$ cat src/rtl/dm_arb_pkg.sv
// -----------------------------------------------------------------------------
// dm_arb_pkg
// Shared definitions for the data-memory arbiter:
//   DM_AW / DM_DW   default word-address and data widths
//   PORT_PIPE/EXT   port identifiers (0 = pipeline MEM stage, 1 = loader/DMA)
//   WAIT_W          width of the port-1 starvation counter
//   dm_gnt_e        2-bit grant encoding (none, port 0, port 1)
//   byte_addr()     word address -> zero-extended 32-bit byte address
// -----------------------------------------------------------------------------
package dm_arb_pkg;

    localparam int unsigned DM_AW  = 10;
    localparam int unsigned DM_DW  = 32;
    localparam int unsigned WAIT_W = 4;

    localparam logic PORT_PIPE = 1'b0;
    localparam logic PORT_EXT  = 1'b1;

    typedef enum logic [1:0] {
        GNT_NONE = 2'b00,
        GNT_P0   = 2'b01,
        GNT_P1   = 2'b10
    } dm_gnt_e;

    // Memory is word-addressed; byte address is the word address times four.
    function automatic logic [31:0] byte_addr(input logic [31:0] i_word_addr);
        return {i_word_addr[29:0], 2'b00};
    endfunction

endpackage

$ cat src/rtl/dm_arb_starve_ctr.sv
// -----------------------------------------------------------------------------
// dm_arb_starve_ctr
// Saturating wait counter protecting the low-priority port from starvation.
// Counts refused cycles up to MAX_WAIT (legal 1..15) and clears on a grant.
// Ports:
//   i_clk      system clock
//   i_reset    synchronous active-high reset (counter -> 0)
//   i_inc      port 1 requested but was refused this cycle
//   i_clr      port 1 was granted this cycle (wins over i_inc)
//   o_at_max   counter has reached MAX_WAIT; port 1 must win next contest
// -----------------------------------------------------------------------------
module dm_arb_starve_ctr
    import dm_arb_pkg::*;
#(
    parameter int unsigned MAX_WAIT = 4
) (
    input  logic i_clk,
    input  logic i_reset,
    input  logic i_inc,
    input  logic i_clr,
    output logic o_at_max
);

    localparam logic [WAIT_W-1:0] MaxCnt = WAIT_W'(MAX_WAIT);

    logic [WAIT_W-1:0] r_cnt;
    logic [WAIT_W-1:0] w_cnt_next;

    always_comb begin
        w_cnt_next = r_cnt;
        if (i_clr) begin
            w_cnt_next = '0;
        end else if (i_inc && (r_cnt != MaxCnt)) begin
            w_cnt_next = r_cnt + WAIT_W'(1);
        end
    end

    always_ff @(posedge i_clk) begin
        if (i_reset) begin
            r_cnt <= '0;
        end else begin
            r_cnt <= w_cnt_next;
        end
    end

    assign o_at_max = (r_cnt == MaxCnt);

endmodule

$ cat src/rtl/dm_arbiter.sv
// -----------------------------------------------------------------------------
// dm_arbiter
// Arbitrates a single-port word data memory between the pipeline MEM stage
// (port 0, fixed priority) and the loader/DMA port (port 1, starvation
// protected). Grant is combinational (0-cycle), read data is registered
// (1-cycle latency). Writes produce no response.
// Ports:
//   i_clk, i_reset                 clock, synchronous active-high reset
//   i_reqN_valid/we/addr/wdata     request from port N (N = 0, 1)
//   o_reqN_ready                   grant; transfer happens on valid && ready
//   o_rspN_valid, o_rspN_rdata     registered read response to port N
//   o_stall0                       port 0 valid but not granted
//   o_dm_addr/wdata/we             drive to data memory
//   i_dm_rdata                     combinational read data from data memory
// Optional: define DM_ARB_TRACE_EN to print every granted write in simulation.
// -----------------------------------------------------------------------------
module dm_arbiter
    import dm_arb_pkg::*;
#(
    parameter int unsigned AW       = DM_AW,
    parameter int unsigned DW       = DM_DW,
    parameter int unsigned MAX_WAIT = 4
) (
    input  logic          i_clk,
    input  logic          i_reset,

    input  logic          i_req0_valid,
    input  logic          i_req0_we,
    input  logic [AW-1:0] i_req0_addr,
    input  logic [DW-1:0] i_req0_wdata,
    output logic          o_req0_ready,
    output logic          o_rsp0_valid,
    output logic [DW-1:0] o_rsp0_rdata,
    output logic          o_stall0,

    input  logic          i_req1_valid,
    input  logic          i_req1_we,
    input  logic [AW-1:0] i_req1_addr,
    input  logic [DW-1:0] i_req1_wdata,
    output logic          o_req1_ready,
    output logic          o_rsp1_valid,
    output logic [DW-1:0] o_rsp1_rdata,

    output logic [AW-1:0] o_dm_addr,
    output logic [DW-1:0] o_dm_wdata,
    output logic          o_dm_we,
    input  logic [DW-1:0] i_dm_rdata
);

    dm_gnt_e       w_gnt;
    logic          w_at_max;
    logic          w_rd0;
    logic          w_rd1;

    logic          r_rsp0_valid;
    logic [DW-1:0] r_rsp0_rdata;
    logic          r_rsp1_valid;
    logic [DW-1:0] r_rsp1_rdata;

    dm_arb_starve_ctr #(
        .MAX_WAIT (MAX_WAIT)
    ) u_starve_ctr (
        .i_clk    (i_clk),
        .i_reset  (i_reset),
        .i_inc    (i_req1_valid && !o_req1_ready),
        .i_clr    (o_req1_ready),
        .o_at_max (w_at_max)
    );

    // Port 0 wins every contest unless port 1 has been refused MAX_WAIT times.
    always_comb begin
        w_gnt = GNT_NONE;
        if (!i_reset) begin
            if (i_req0_valid && i_req1_valid) begin
                w_gnt = w_at_max ? GNT_P1 : GNT_P0;
            end else if (i_req0_valid) begin
                w_gnt = GNT_P0;
            end else if (i_req1_valid) begin
                w_gnt = GNT_P1;
            end
        end
    end

    assign o_req0_ready = (w_gnt == GNT_P0);
    assign o_req1_ready = (w_gnt == GNT_P1);
    assign o_stall0     = i_req0_valid && !o_req0_ready;

    always_comb begin
        o_dm_addr  = '0;
        o_dm_wdata = '0;
        o_dm_we    = 1'b0;
        unique case (w_gnt)
            GNT_P0: begin
                o_dm_addr  = i_req0_addr;
                o_dm_wdata = i_req0_wdata;
                o_dm_we    = i_req0_we;
            end
            GNT_P1: begin
                o_dm_addr  = i_req1_addr;
                o_dm_wdata = i_req1_wdata;
                o_dm_we    = i_req1_we;
            end
            default: begin
                o_dm_addr  = '0;
                o_dm_wdata = '0;
                o_dm_we    = 1'b0;
            end
        endcase
    end

    assign w_rd0 = o_req0_ready && !i_req0_we;
    assign w_rd1 = o_req1_ready && !i_req1_we;

    // Read data is captured only on a read grant so it holds while valid is low.
    always_ff @(posedge i_clk) begin
        if (i_reset) begin
            r_rsp0_valid <= 1'b0;
            r_rsp0_rdata <= '0;
            r_rsp1_valid <= 1'b0;
            r_rsp1_rdata <= '0;
        end else begin
            r_rsp0_valid <= w_rd0;
            r_rsp1_valid <= w_rd1;
            if (w_rd0) begin
                r_rsp0_rdata <= i_dm_rdata;
            end
            if (w_rd1) begin
                r_rsp1_rdata <= i_dm_rdata;
            end
        end
    end

    assign o_rsp0_valid = r_rsp0_valid;
    assign o_rsp0_rdata = r_rsp0_rdata;
    assign o_rsp1_valid = r_rsp1_valid;
    assign o_rsp1_rdata = r_rsp1_rdata;

`ifdef DM_ARB_TRACE_EN
    always_ff @(posedge i_clk) begin
        if (o_dm_we) begin
            $display("@%0d: *%08h <= %08h",
                     (w_gnt == GNT_P1) ? PORT_EXT : PORT_PIPE,
                     byte_addr(32'(o_dm_addr)), o_dm_wdata);
        end
    end
`endif

endmodule

$ cat config.mk
export PLATFORM = ihp-sg13g2
export DESIGN_NAME = dm_arbiter
export DESIGN_NICKNAME = d
export VERILOG_FILES = /design/src/rtl/dm_arb_pkg.sv /design/src/rtl/dm_arb_starve_ctr.sv /design/src/rtl/dm_arbiter.sv
export SDC_FILE = /design/constraint.sdc
export NUM_CORES = 1
export LEC_CHECK = 0
export ABC_AREA = 1
export BUFFER_PORTS_ARGS = -buffer_cell sg13g2_buf_2
export CORE_AREA = 24 24 141 144
export DETAILED_ROUTE_END_ITERATION = 7
export DIE_AREA = 0 0 165 168
export PLACE_DENSITY = 0.9
export SYNTH_ARGS = -nofsm -noshare
export SYNTH_HDL_FRONTEND = slang
export SYNTH_SLANG_ARGS = --single-unit
export TNS_END_PERCENT = 20
$ cat constraint.sdc
create_clock -name i_clk -period 1.8 [get_ports i_clk]
set_clock_uncertainty 0.05 [all_clocks]
set_input_delay 0.18 -clock i_clk [delete_from_list [all_inputs] [get_ports i_clk]]
set_output_delay 0.18 -clock i_clk [all_outputs]
set_load 0.01 [all_outputs]
# [After elaboration in Yosys (flattened, before gate mapping)]
# Cells that the tools add are included.
[word_totals] regBits=70 input_bits=122 out_inout_bits=112 word_cells=29
[classes] n_addsub=1 n_eq_ne=4 muxes=8 n_reduce_logical=11
[op_table] operator="one-hot mux 32 bit (2 select lines)" n=1
[op_table] operator="one-hot mux 10 bit (2 select lines)" n=1
[op_table] operator="two-way mux 2 bit" n=5
[op_table] operator="logical AND 1 bit" n=6
[op_table] operator="adder 4 x 1 -> 4 bit, second input constant" n=1
[op_table] operator="equality test 4 x 3 -> 1 bit, second input constant" n=1
[op_table] operator="logical NOT 1 bit" n=4
[op_table] operator="!= test 4 x 3 -> 1 bit, second input constant" n=1
[op_table] operator="equality test 2 x 1 -> 1 bit, second input constant" n=1
[op_table] operator="equality test 2 bit, second input constant" n=1
[op_table] operator="one-hot mux 1 bit (2 select lines)" n=1
[op_table] operator="OR reduction 2 bit" n=1

# [Logic depth before layout (Yosys ltp)]
# Gate-level depths: netlist of the first run.
[depth] depth_word=8 mapped_depth=11 mapped_depth_nobuf=8

# [Hierarchy]
# Synthesis of the first run repeated with hierarchy kept, for this count alone.
[unflattened] cells_unflattened=594 area_unflattened_um2=7431.8
[by_module_without_submodules] module="dm_arbiter" instances=1 cells_per_inst=568 area_each_um2=7056.2 seq_area_each_um2=3233.3
[by_module_without_submodules] module="dm_arb_starve_ctr" instances=1 cells_per_inst=26 area_each_um2=375.6 seq_area_each_um2=196.0

# [Worst setup path before layout of the first run]
# OpenSTA, ideal clock, no wires.
[synth_timing] path_type="reg2out" from="register u_starve_ctr.r_cnt[0]" to="output port o_dm_addr[0]" arrival_time_ps=844 required_time_ps=1570 slack_ps=726 path_stages_with_launch=8 path_buffers=2 path_cell_list="dfrbpq_1 > nor2_2 > nand3_1 > nand2_1 > nand2_1 > buf_4 > buf_1 > o21ai_1"
[synth_between] elab_chain_cells=6 elab_cells_between_ends=7 cone_classes="eq/ne (3); mux (4)"
[synth_lines] element="start: declaration" line="dm_arb_starve_ctr.sv:26" rtl="logic [WAIT_W-1:0] r_cnt;"
[synth_lines] element="start signal: assignment" line="dm_arb_starve_ctr.sv:42" rtl="r_cnt <= w_cnt_next;"
[synth_lines] element="equality test 4 x 3 -> 1 bit (*)" line="dm_arb_starve_ctr.sv:46" rtl="assign o_at_max = (r_cnt == MaxCnt);"
[synth_lines] element="two-way mux 2 bit (*)" line="dm_arbiter.sv:75" rtl="w_gnt = w_at_max ? GNT_P1 : GNT_P0;"
[synth_lines] element="two-way mux 2 bit (*)" line="dm_arbiter.sv:74" rtl="if (i_req0_valid && i_req1_valid) begin"
[synth_lines] element="two-way mux 2 bit (*)" line="dm_arbiter.sv:73" rtl="if (!i_reset) begin"
[synth_lines] element="equality test 2 bit or equality test 2 x 1 -> 1 bit (tied branches)" line="dm_arbiter.sv:92" rtl="unique case (w_gnt)"
[synth_lines] element="one-hot mux 10 bit (2 select lines) (*)" line="dm_arbiter.sv:92"
[synth_lines] element="end: declaration" line="dm_arbiter.sv:44" rtl="output logic [AW-1:0] o_dm_addr,"
# Mark *: on every way between the ends. The rest lies on a longest branch, timed or not.

# [Final worst setup path of the first run]
[layout_timing] from="register u_starve_ctr.r_cnt[0]" to="output port o_dm_addr[4]"
# Same word-level chain as after synthesis.

==> metrics list, run 1 <==
- Final std cell area, no fill: 0.01011 mm²
- For this block, the routed nets add up to 21490 µm of wire.
- In this run the biggest area consumer among cell types represents 52.76% of the synthesized area.
* Clock Tree Buf Depth: 2
* TritonCTS sink count: 70
- Layout cell share with drive strength beyond 1: 31.53%
- Largest voltage drop on the vdd net: 14.12 mV
- Average cell area after synthesis: 14.22 µm²
- Area growth from synthesis to final layout: 55.58%
* Cell area after synthesis: 0.006499 mm²
- Post-detailed-route via-to-cell ratio: 5.155
* WL/cell: 25.77 µm
- Fraction of power spent switching nets: 18.05%
- The synthesized design contains 70 register bits.
* Die area: 0.02772 mm²
- Once the clock tree was built, the setup fixing pass inserted 0 buffers.
- Compound-cell area share of the yosys netlist: 15.35%
* Top cell type by total area after synthesis: dfrbpq_1
* Yosys warning count: 1
- Initial antenna violation count: 0
* Number of instances in the synthesized netlist: 457
* Starting density of the core: 47.55%
- Once placement finished, the instance area stood at 0.009116 mm².
- Measured against the total synthesized area, the mux share comes to 0%.
- Global routing used 10.37% of the available tracks across all layers.
- During placement, the flow inserted port buffers numbering 233.
- Vias in the first global route: 4097
- Violations in the final reports: fanout limit
- Detailed router's first-iteration violation count: 262
* Max Fclk: 0.5979 GHz
- The worst setup path is of the reg2out kind.
- Power density cells: 372.8 mW/mm²
- The first detailed-routing pass ran for 4 iterations.
- Maximum number of pins on one net before global-route repair: 17
* Via count: 4299
- The HPWL after detailed placement is 17730 µm.
- After detailed routing, the number of remaining DRC violations is 0.
- Crit path arrival time: 1440 ps
- Count of standard-cell rows: 31
- Dominant combinational cell family by area after synthesis: simple AND/OR/NAND/NOR gates
- Status: finished with violations
* Fraction of power consumed by combinational cells: 11.7%
- Of all nets on the critical path, the largest fanout is 8.
- Hold Path Depth: 4
* Depth of the most critical reg-to-reg path: 9
- Fraction of synthesized cell area in xor and xnor cells: 0.4467%
* Switch Pwr: 680.6 µW
- The number of clock buffers added by TritonCTS is 17.
- Clock network fraction of total power: 29.5%
- Cell internal power was estimated by the tool at 3089 µW.
- Min Tclk post-route: 1673 ps
- For this run, the register share of the synthesized area comes to 52.76%.
- At the pin with the least slew margin, the transition time is 201.9 ps.
- 0 antenna diodes ended up in the layout.
* Sort of element at the end of the critical path: output pin
- CTS placed an instance of buf_4 at the clock tree root.
- Top cells by count, synth: nand2_1, o21ai_1, dfrbpq_1
* Wire length of the first global-routing pass: 31190 µm
- Clock Latency Late Sink: 320 ps
- The count of pins over their slew limit is 0.
* Count of endpoints failing hold in the final timing report: 0
* Height of the die: 168 µm
* CP Data Required Time: 1570 ps
- Top-level port count: 234
- Normalized max-slew margin: 91.95%
- The number of max-fanout violations in the final report was 1.
- The netlist uses 18 different library cells.
- Final setup violation count: 0
- Leading cell type by number of instances after synthesis: nand2_1
- Ranked by total cell area, the synthesized netlist is headed by dfrbpq_1, nand2_1, o21ai_1.
* Placeable Area: 0.01367 mm²
- Across the placement rows, the number of tap cells is 0.
- Across all setup checks in the final design, the least slack found is 127.4 ps.
- Fraction of the cycle the final worst path needs: 92.92%
* Main synth FF type: dfrbpq_1
- The die is 165 µm wide.
* Class of the tightest hold or removal check: in2reg
- The H-tree generated during clock tree synthesis spans 4 levels.
* Fraction of the mapped netlist area in simple logic gates: 21.89%
* # nets final: 948
- Sequential group share of total power: 58.7%
- For this design the static power due to leakage is 0.3051 µW.
- Worst-path clk slew: 30 ps
- Detail Route Antenna Nets: 0
- Post-place setup slack: 330.3 ps
- TritonCTS clock tree: done
- GRT overflow: 0
* Startpoint class of the critical path: flop
- Last weighted congestion value of the routability-driven placer: 0.5798
- Across the run, the number of max-cap violations was 0.
## sequential cells by signal, indices dropped and copies added, names as in the netlist
register and flops:
o_rsp1_rdata 32, o_rsp0_valid 1, u_starve_ctr.r_cnt 4, o_rsp0_rdata 32, o_rsp1_valid 1
## layout by cell type, fill, tap and decap left out
cell type      count
a21oi_1            2
and2_1             1
buf_1             38
buf_2            239
buf_4              3
buf_8             16
dfrbpq_1          70
dlygate4sd3_1     32
inv_1             60
inv_2              1
nand2_1          176
nand2_2            1
nand3_1            2
nand4_1            1
nor2_1             8
nor2_2             3
nor2b_1            1
o21ai_1          108
tiehi             70
xnor2_1            1
xor2_1             1
## metal layers
layer	wire, µm	vias up	track usage (%)	part of all wire, %
Metal5	0	-	0	0
Metal4	1614	0	0.1607	7.5
Metal3	7193	216	12.64	33
Metal2	12680	1919	30.54	59
Metal1	-	2164	-	-
## metrics by stage
step / setup TNS, ps / util [%] / hold slack [ps] / power (µW) / instances
finish: 0 / 73.98 / 33.14 / 3770 / 834
global placement: 0 / 66.69 / 236.9 / 2607 / 775
CTS: 0 / 73.80 / 20.82 / 3779 / 834
floorplan: 0 / - / 229.4 / 2389 / 526
global route: -36.13 / 73.98 / 35.57 / 3902 / 834
detailed placement: 0 / 66.69 / 240.2 / 2622 / 775
## critical path, cell delays in order, from the launching register on
cell      delay [ps]
dfrbpq_1         210
nor2_2            90
nand3_1          110
nand2_1           80
nand2_2           80
buf_4            110
buf_2            120
buf_4            110
o21ai_1          100
buf_2            110
## worst paths after layout
| check | start | slack, ps | endpoint |
|---|---|---|---|
| worst min-delay path | i_reset | 30 | u_starve_ctr.r_cnt[2] |
| worst min register to register | o_rsp0_rdata[8] | 250 | o_rsp0_rdata[8] |
| worst max register to register | u_starve_ctr.r_cnt[0] | 400 | o_rsp1_rdata[16] |
| worst max-delay path | u_starve_ctr.r_cnt[0] | 130 | o_dm_addr[4] |
## power groups by stage
stage	registers (µW)	clock network, µW	logic (µW)
2_1_floorplan	2240	0	147
3_3_place_gp	2230	0	376
3_5_place_dp	2230	0	389
4_1_cts	2210	1130	434
5_1_grt	2220	1200	486
6_report	2210	1110	443
## layout make-up
type                            instances  area (µm²)
Tie cell                               70       508.0
Clock inverter                         10       54.43
Clock buffer                           17       391.9
Inverter                               51       279.4
Fill cell                             594        3556
Timing Repair Buffer                  311        2996
Multi-Input combinational cell        305        2453
Sequential cell                        70        3429
## repair_timing
item | CTS | global route
pin swaps | 0 | 1
hold buffers | 32 | 0
endpoints found under the setup margin | 8 | 28
gates resized for setup | 1 | 9
gates cloned | 0 | 0
hold endpoints to repair | 64 | 0
## kinds of logic after synthesis
| family | count (synthesis) |
|---|---|
| buf+inv | 81 |
| simple gates | 193 |
| flops | 70 |
| xor+xnor | 2 |
| other cells | 1 |
| compound gates | 110 |
No activity file was read; power rests on OpenSTA's default activity.
==> run 2, diff against run 1 <==
- BUFFER_PORTS_ARGS: -buffer_cell sg13g2_buf_2 -> -buffer_cell sg13g2_buf_4
==> run 2 against run 1 <==
  * The run still ends with fanout limit unresolved
  * Clock power is essentially flat
  * Via count grew 3.8%
  * Critical path depth is the same
  * Design area grew 13%
  * Hold slack gained 9.3 ps
  * Worst setup slack lost 33 ps
  * Die area is the same
  * Cell count is the same
  * Critical endpoint is now o_dm_wdata[29]
  * Largest cell class is now non-clock buffers
==> metrics list, run 2 (same netlist as run 1, synthesis figures left out) <==
- TritonCTS built the clock tree.
* Die area: 0.02772 mm²
- Among all stages on the critical path, the largest delay is contributed by dfrbpq_1.
- Clock network fraction of total power: 29.1%
- Setup repair after global routing could not meet its margin everywhere.
* Metal3 Wirelength: 7987 µm
- Violations in the final reports: fanout limit
- Count of standard-cell rows: 31
- Clock Latency Late Sink: 330 ps
- Critical Path Start: u_starve_ctr.r_cnt[0]
* Critical Path, Cell by Cell: nor2_2 > nand3_1 > nand2_1 > inv_1 > buf_2 > buf_2 > nand2_1 > o21ai_1 > buf_4
- Final std cell area, no fill: 0.01142 mm²
* Area of all sequential standard cells: 0.003429 mm²
* Fraction of power consumed by combinational cells: 14.6%
- Across the run, the number of max-cap violations was 0.
- For this floorplan the total number of well-tap instances is 0.
* Global router's overall resource usage: 11.95%
- First-pass iteration count of the detailed router: 4
* Largest voltage drop on the vdd net: 11.92 mV
- Layout cell share with drive strength beyond 1: 32.25%
- After detailed routing, the wire length on Metal2 is 15220 µm.
* Via count: 4462
* Die outline width: 165 µm
- For this run, global-route usage on Metal2 was measured as 35.56%.
* Global-route Metal4 utilization: 0.8515%
- The initial utilization of the core area, before any placement, comes to 47.55%.
- The layout has 488 filler cells.
- Static leakage: 0.2636 µW
- In the routed design, unresolved DRC markers number 0.
- Post-route worst hold slack: 42.48 ps
- Compared with the post-synthesis result, the final layout area differs by 75.77%.
* Overall routed net length: 24690 µm
- The clock period could shrink to 1705 ps.
- For this run, the share of the core covered by cells in the final layout is 83.58%.
- Max-fanout violation count: 1
* GRT overflow: 0
- Final slew viol count: 0
- Height of the die: 168 µm
- In this run the critical register-to-register path is launched from u_starve_ctr.r_cnt[0].
- Post-detailed-route via-to-cell ratio: 5.350
- The worst hold path begins at i_reset.
- Last weighted congestion value of the routability-driven placer: 0.5800
* Clock Tree Buf Depth: 2
* Cell count after placement: 773
- The final layout contains 948 nets.
- Detail Route Antenna Nets: 0
- Max Fclk: 0.5864 GHz
- Clock tree synthesis found a total of 70 sinks.
* Pin slew with the least headroom to its limit: 401.2 ps
- Setup violations remaining at the end of the flow were counted as 0.
* Most used cells in the layout excluding fill and tap cells: buf_4, nand2_1, o21ai_1
- Grouping stages by cell kind, the critical path spends the most delay in buffers and inverters.
- Instance area at placement: 0.01042 mm²
* CP Data Required Time: 1570 ps
* Multi-input gate area: 0.002453 mm²
- Detailed placement ended at an HPWL of 19080 µm.
- Detailed router's first-iteration violation count: 352
- Worst R2R Setup Slack: 190 ps
* Top-level port count: 234
* Startpoint class of the critical path: flop
- Filler-free cell count of the finished design: 834
* Fraction of power spent switching nets: 18.69%
- Class of the tightest hold or removal check: in2reg
- CP Buf/Inv Count: 4
- After floorplanning, the core was sized to cover 0.01367 mm².
- Normalized max-slew margin: 84.00%
- Crit path arrival time: 1480 ps
* Fraction of the cycle the final worst path needs: 94.74%
* Worst-path clk slew: 30 ps
- The largest single stage delay on the critical path is 230 ps.
- After detailed routing, the Metal4 layer carries 1463 µm of wire.
* Switch Pwr: 735.6 µW
- Leaving out fill and tap cells, the most frequent cell in the layout is buf_4.
- Entering global routing, the biggest net connects 17 pins.
* Busiest layer in global routing: Metal2
- TritonCTS created 17 clock buffers.
- Antenna cells: 0
* Cell Int Power: 3200 µW
- Sort of element at the end of the critical path: output pin
- Critical Path Fanout Max: 8
- Status: finished with violations
* WL/cell: 29.61 µm
- Port buffer count: 233
* Final total negative setup slack: 0 ps
- The via count of the first global-routing pass is 4371.
- Global routing consumed, on the Metal3 layer, 13.75% of the routing resources.
* Power density cells: 344.6 mW/mm²
- Kind of critical path: reg2out
- The first global-routing pass estimated 35700 µm of wire.
* Count of endpoints failing hold in the final timing report: 0
* CTS H-tree depth: 4
- Initial antenna violation count: 0
- Sequential group share of total power: 56.4%
- Cell at the root of the clock tree: buf_4
## run 2: layout make-up
type                       instances  share of cell area, %
clock buffer                      17                  3.431
clock inverter                    10                 0.4765
multi-input combinational        305                  21.47
inverter                          51                  2.430
timing repair buffer             311                  37.72
tie                               70                  4.447
sequential                        70                  30.02
## run 2: worst paths after layout
check	to	cells past startpoint
max	o_dm_wdata[29]	9
min	u_starve_ctr.r_cnt[2]	4
max reg2reg	o_rsp0_rdata[9]	8
min reg2reg	o_rsp1_rdata[30]	2
## run 2: per-layer routing
layer	vias to the layer above	share of wire, %
Metal1	2170	-
Metal4	2	5.9
Metal5	-	0.097
Metal2	2078	62
Metal3	212	32
## run 2: power by group through the flow
stage | combinational, µW | sequential [µW] | clock, µW
after floorplan | 147 | 2240 | 0
after global placement | 494 | 2240 | 0
after detailed placement | 509 | 2240 | 0
after CTS | 560 | 2220 | 1160
after global routing | 616 | 2220 | 1220
final | 574 | 2220 | 1140
## run 2: tightest hold or removal path, delay by kind of cell
kind            cells  cell delay, ps
compound gates      1              30
simple gates        2             100
buf+inv             1              70
## run 2: repair_timing
| item | 4_1_cts | 5_1_grt |
|---|---|---|
| setup buffers | 0 | 2 |
| pin swaps | 0 | 0 |
| endpoints found under the hold margin | 59 | 1 |
| endpoints found under the setup margin | 15 | 31 |
| gates resized for setup | 1 | 7 |
| hold buffers | 31 | 1 |
## run 2: metrics by stage
stage          worst slack, ps  total power [µW]
2_1_floorplan            726.0              2389
3_3_place_gp             303.1              2730
3_5_place_dp             270.3              2747
4_1_cts                  5.645              3935
5_1_grt                 -13.12              4061
6_report                 94.65              3936
==> run 3, diff against run 2 <==
- PLACE_DENSITY: 0.9 -> 0.86
==> run 3 against run 2 <==
  * The run still ends with fanout limit unresolved
  * Register-to-register slack improved by 80 ps
  * Combinational power decreased by 2%
  * Worst setup slack improved by 33 ps
  * Sequential share of layout area increased by 0.086 points
  * Design area decreased by 0.29%
  * Critical path type unchanged
  * Largest power group unchanged
==> metrics list, run 3 (same netlist as run 1, synthesis figures left out) <==
- The run finished, with violations left.
* Violations in the final reports: fanout limit
* Placeable Area: 0.01367 mm²
- The first global-routing pass estimated 34210 µm of wire.
* Die area: 0.02772 mm²
- The total overflow left after global routing is 0.
* Normalized max-slew margin: 92.51%
- In this run the vertical extent of the chip is 168 µm.
- Final setup violation count: 0
- Data on the critical path is required at its endpoint by 1570 ps.
* Fraction of power consumed by combinational cells: 14.4%
* CTS H-tree depth: 4
- Maximum number of pins on one net before global-route repair: 17
- In this run the remaining antenna-violating nets after routing total 0.
* Post-route worst hold slack: 44.97 ps
- For the worst-skew pair, the clock arrives at the later sink with an insertion delay of 320 ps.
- The wire-length estimate of the detail-placed layout is 18740 µm.
- The initial antenna violation count was 0.
- Port buffer count: 233
* Via count: 4354
- The number of antenna diodes in the final layout is 0.
- Worst R2R Setup Slack: 270 ps
* Min Tclk post-route: 1672 ps
- For this run, the top clock speed supported by timing is 0.5980 GHz.
- Final core utilization: 83.34%
* Largest voltage drop on the vdd net: 10.29 mV
* Class of the tightest hold or removal check: in2reg
- The detailed router finished its first iteration with 333 violations.
- Clock network fraction of total power: 28.7%
- Last weighted congestion value of the routability-driven placer: 0.5869
- The initialized floorplan defines 31 standard-cell rows.
* Fraction of the cycle the final worst path needs: 92.91%
* Inserted Clock Buffers: 17
- Post-detailed-route via-to-cell ratio: 5.208
- The worst hold path begins at i_reset.
* Critical Path Start: u_starve_ctr.r_cnt[2]
- Cells with a size suffix above 1 make up 31.58% of the layout.
- WL/cell: 28.04 µm
- Leading cell type in the layout, fill and taps excluded: buf_4
* Startpoint of the worst register-to-register path: u_starve_ctr.r_cnt[2]
- Dividing total power by cell area gives a power density of 342.1 mW/mm².
- STA classifies the critical path startpoint as a flop.
- TritonCTS sink count: 70
* Cell Int Power: 3196 µW
* Crit path arrival time: 1440 ps
- TritonCTS built the clock tree.
- Top-level port count: 234
* # nets final: 950
* Overall routed net length: 23440 µm
- The first TritonRoute pass finished after 4 iterations.
- Area growth from synthesis to final layout: 75.27%
* Hold Path Depth: 4
- Counting cells, the worst reg-to-reg path comes to 11.
* Pin slew with the least headroom to its limit: 187.8 ps
- The endpoint identified for the worst register-to-register timing path is o_rsp1_rdata[22].
- Power, Total: 3897 µW
- Unrepaired setup endpoints after global routing: true
- Fraction of power spent switching nets: 17.97%
* Reported max-cap violation count: 0
* Final slew viol count: 0
- In the layout the commonest cells are buf_4, nand2_1, o21ai_1.
- Multi-input gate area: 0.002453 mm²
* Vias in the first global route: 4342
- For this design the total switching power over the nets is 700.4 µW.
* Sequential group share of total power: 56.9%
- Filler instances: 504
- The number of hold-slack violations in the final timing report is 0.
* Critical Path Fanout Max: 8
* Max-fanout violation count: 1
* Cell at the root of the clock tree: buf_4
- Area of all sequential standard cells: 0.003429 mm²
- Sort of element at the end of the critical path: output pin
* Count of unresolved DRC violations after routing: 0
- No sink is reached through more buffers than the 2 on the longest clock path.
- After clock tree synthesis, the clock-pin slew on the worst setup and hold paths is 30 ps.
* Sink of the worst hold path: u_starve_ctr.r_cnt[2]
- Measured along the x axis, the die boundary spans 165 µm.
- Static leakage: 0.2622 µW
- For this configuration, the core starts out at a cell density of 47.55%.
- Well-tap cell count: 0
- The critical path is of the reg2out type.
* Global router's overall resource usage: 11.43%
-- run 3: cell count changes in the layout (fill, tap and decap cells not counted) --
cell	before	now
buf_1	31	39
buf_2	12	8
buf_4	234	235
buf_8	19	16
inv_1	61	60
inv_2	0	1
-- run 3: metrics by stage --
step | instances | setup TNS [ps] | setup slack [ps] | instance area, µm²
final | 836 | 0 | 127.6 | 11390
after floorplan | 526 | 0 | 726.0 | 7000
after detailed placement | 775 | 0 | 197.6 | 10380
after CTS | 836 | 0 | 0.5288 | 11370
after global placement | 775 | 0 | 348.4 | 10380
after global routing | 836 | -27.09 | -19.76 | 11390
-- run 3: power groups by stage --
| stage | Sequential [µW] | Clock [µW] | Combinational (µW) |
|---|---|---|---|
| floorplan | 2240 | 0 | 147 |
| global placement | 2230 | 0 | 490 |
| detailed placement | 2240 | 0 | 503 |
| CTS | 2220 | 1130 | 553 |
| global route | 2220 | 1200 | 607 |
| finish | 2220 | 1120 | 561 |
-- run 3: layout make-up --
cell class / count / area share [%]
clock inverter: 10 / 0.4779
multi-input combinational: 305 / 21.54
tie: 70 / 4.460
inverter: 51 / 2.453
sequential: 70 / 30.11
timing repair buffer: 313 / 37.53
clock buffer: 17 / 3.441
-- run 3: how the worst max path moves through the flow --
| stage | end | cells after the start | slack (ps) |
|---|---|---|---|
| 4_1_cts | o_dm_addr[5] | 9 | 0.5 |
| 2_1_floorplan | o_dm_addr[0] | 7 | 730 |
| 3_5_place_dp | o_rsp1_rdata[14] | 9 | 200 |
| 5_1_grt | o_dm_addr[5] | 8 | -20 |
| 6_report | o_dm_addr[5] | 9 | 130 |
| 3_3_place_gp | o_rsp1_rdata[9] | 9 | 350 |
-- run 3: critical path, cell delays in order (launching register included) --
cell and delay (ps):
dfrbpq_1 190, inv_1 60, nor2_2 70, nand3_1 110
nand2_1 80, nand2_2 70, buf_2 130, buf_2 130
o21ai_1 140, buf_4 130
-- run 3: per-layer routing --
metal / global-route usage (%) / wire (µm) / share of wire [%] / vias to the layer above
Metal4: 0.7391 / 1458 / 6.2 / 8
Metal3: 13.52 / 7788 / 33 / 179
Metal1: - / - / - / 2169
Metal5: 0 / 65 / 0.28 / -
Metal2: 33.60 / 14130 / 60 / 1998
-- run 3: repair_timing --
action,4_1_cts,5_1_grt
setup buffers,2,0
hold endpoints to repair,64,0
hold buffers,32,0
resized for setup,1,10
setup endpoints to repair,24,37
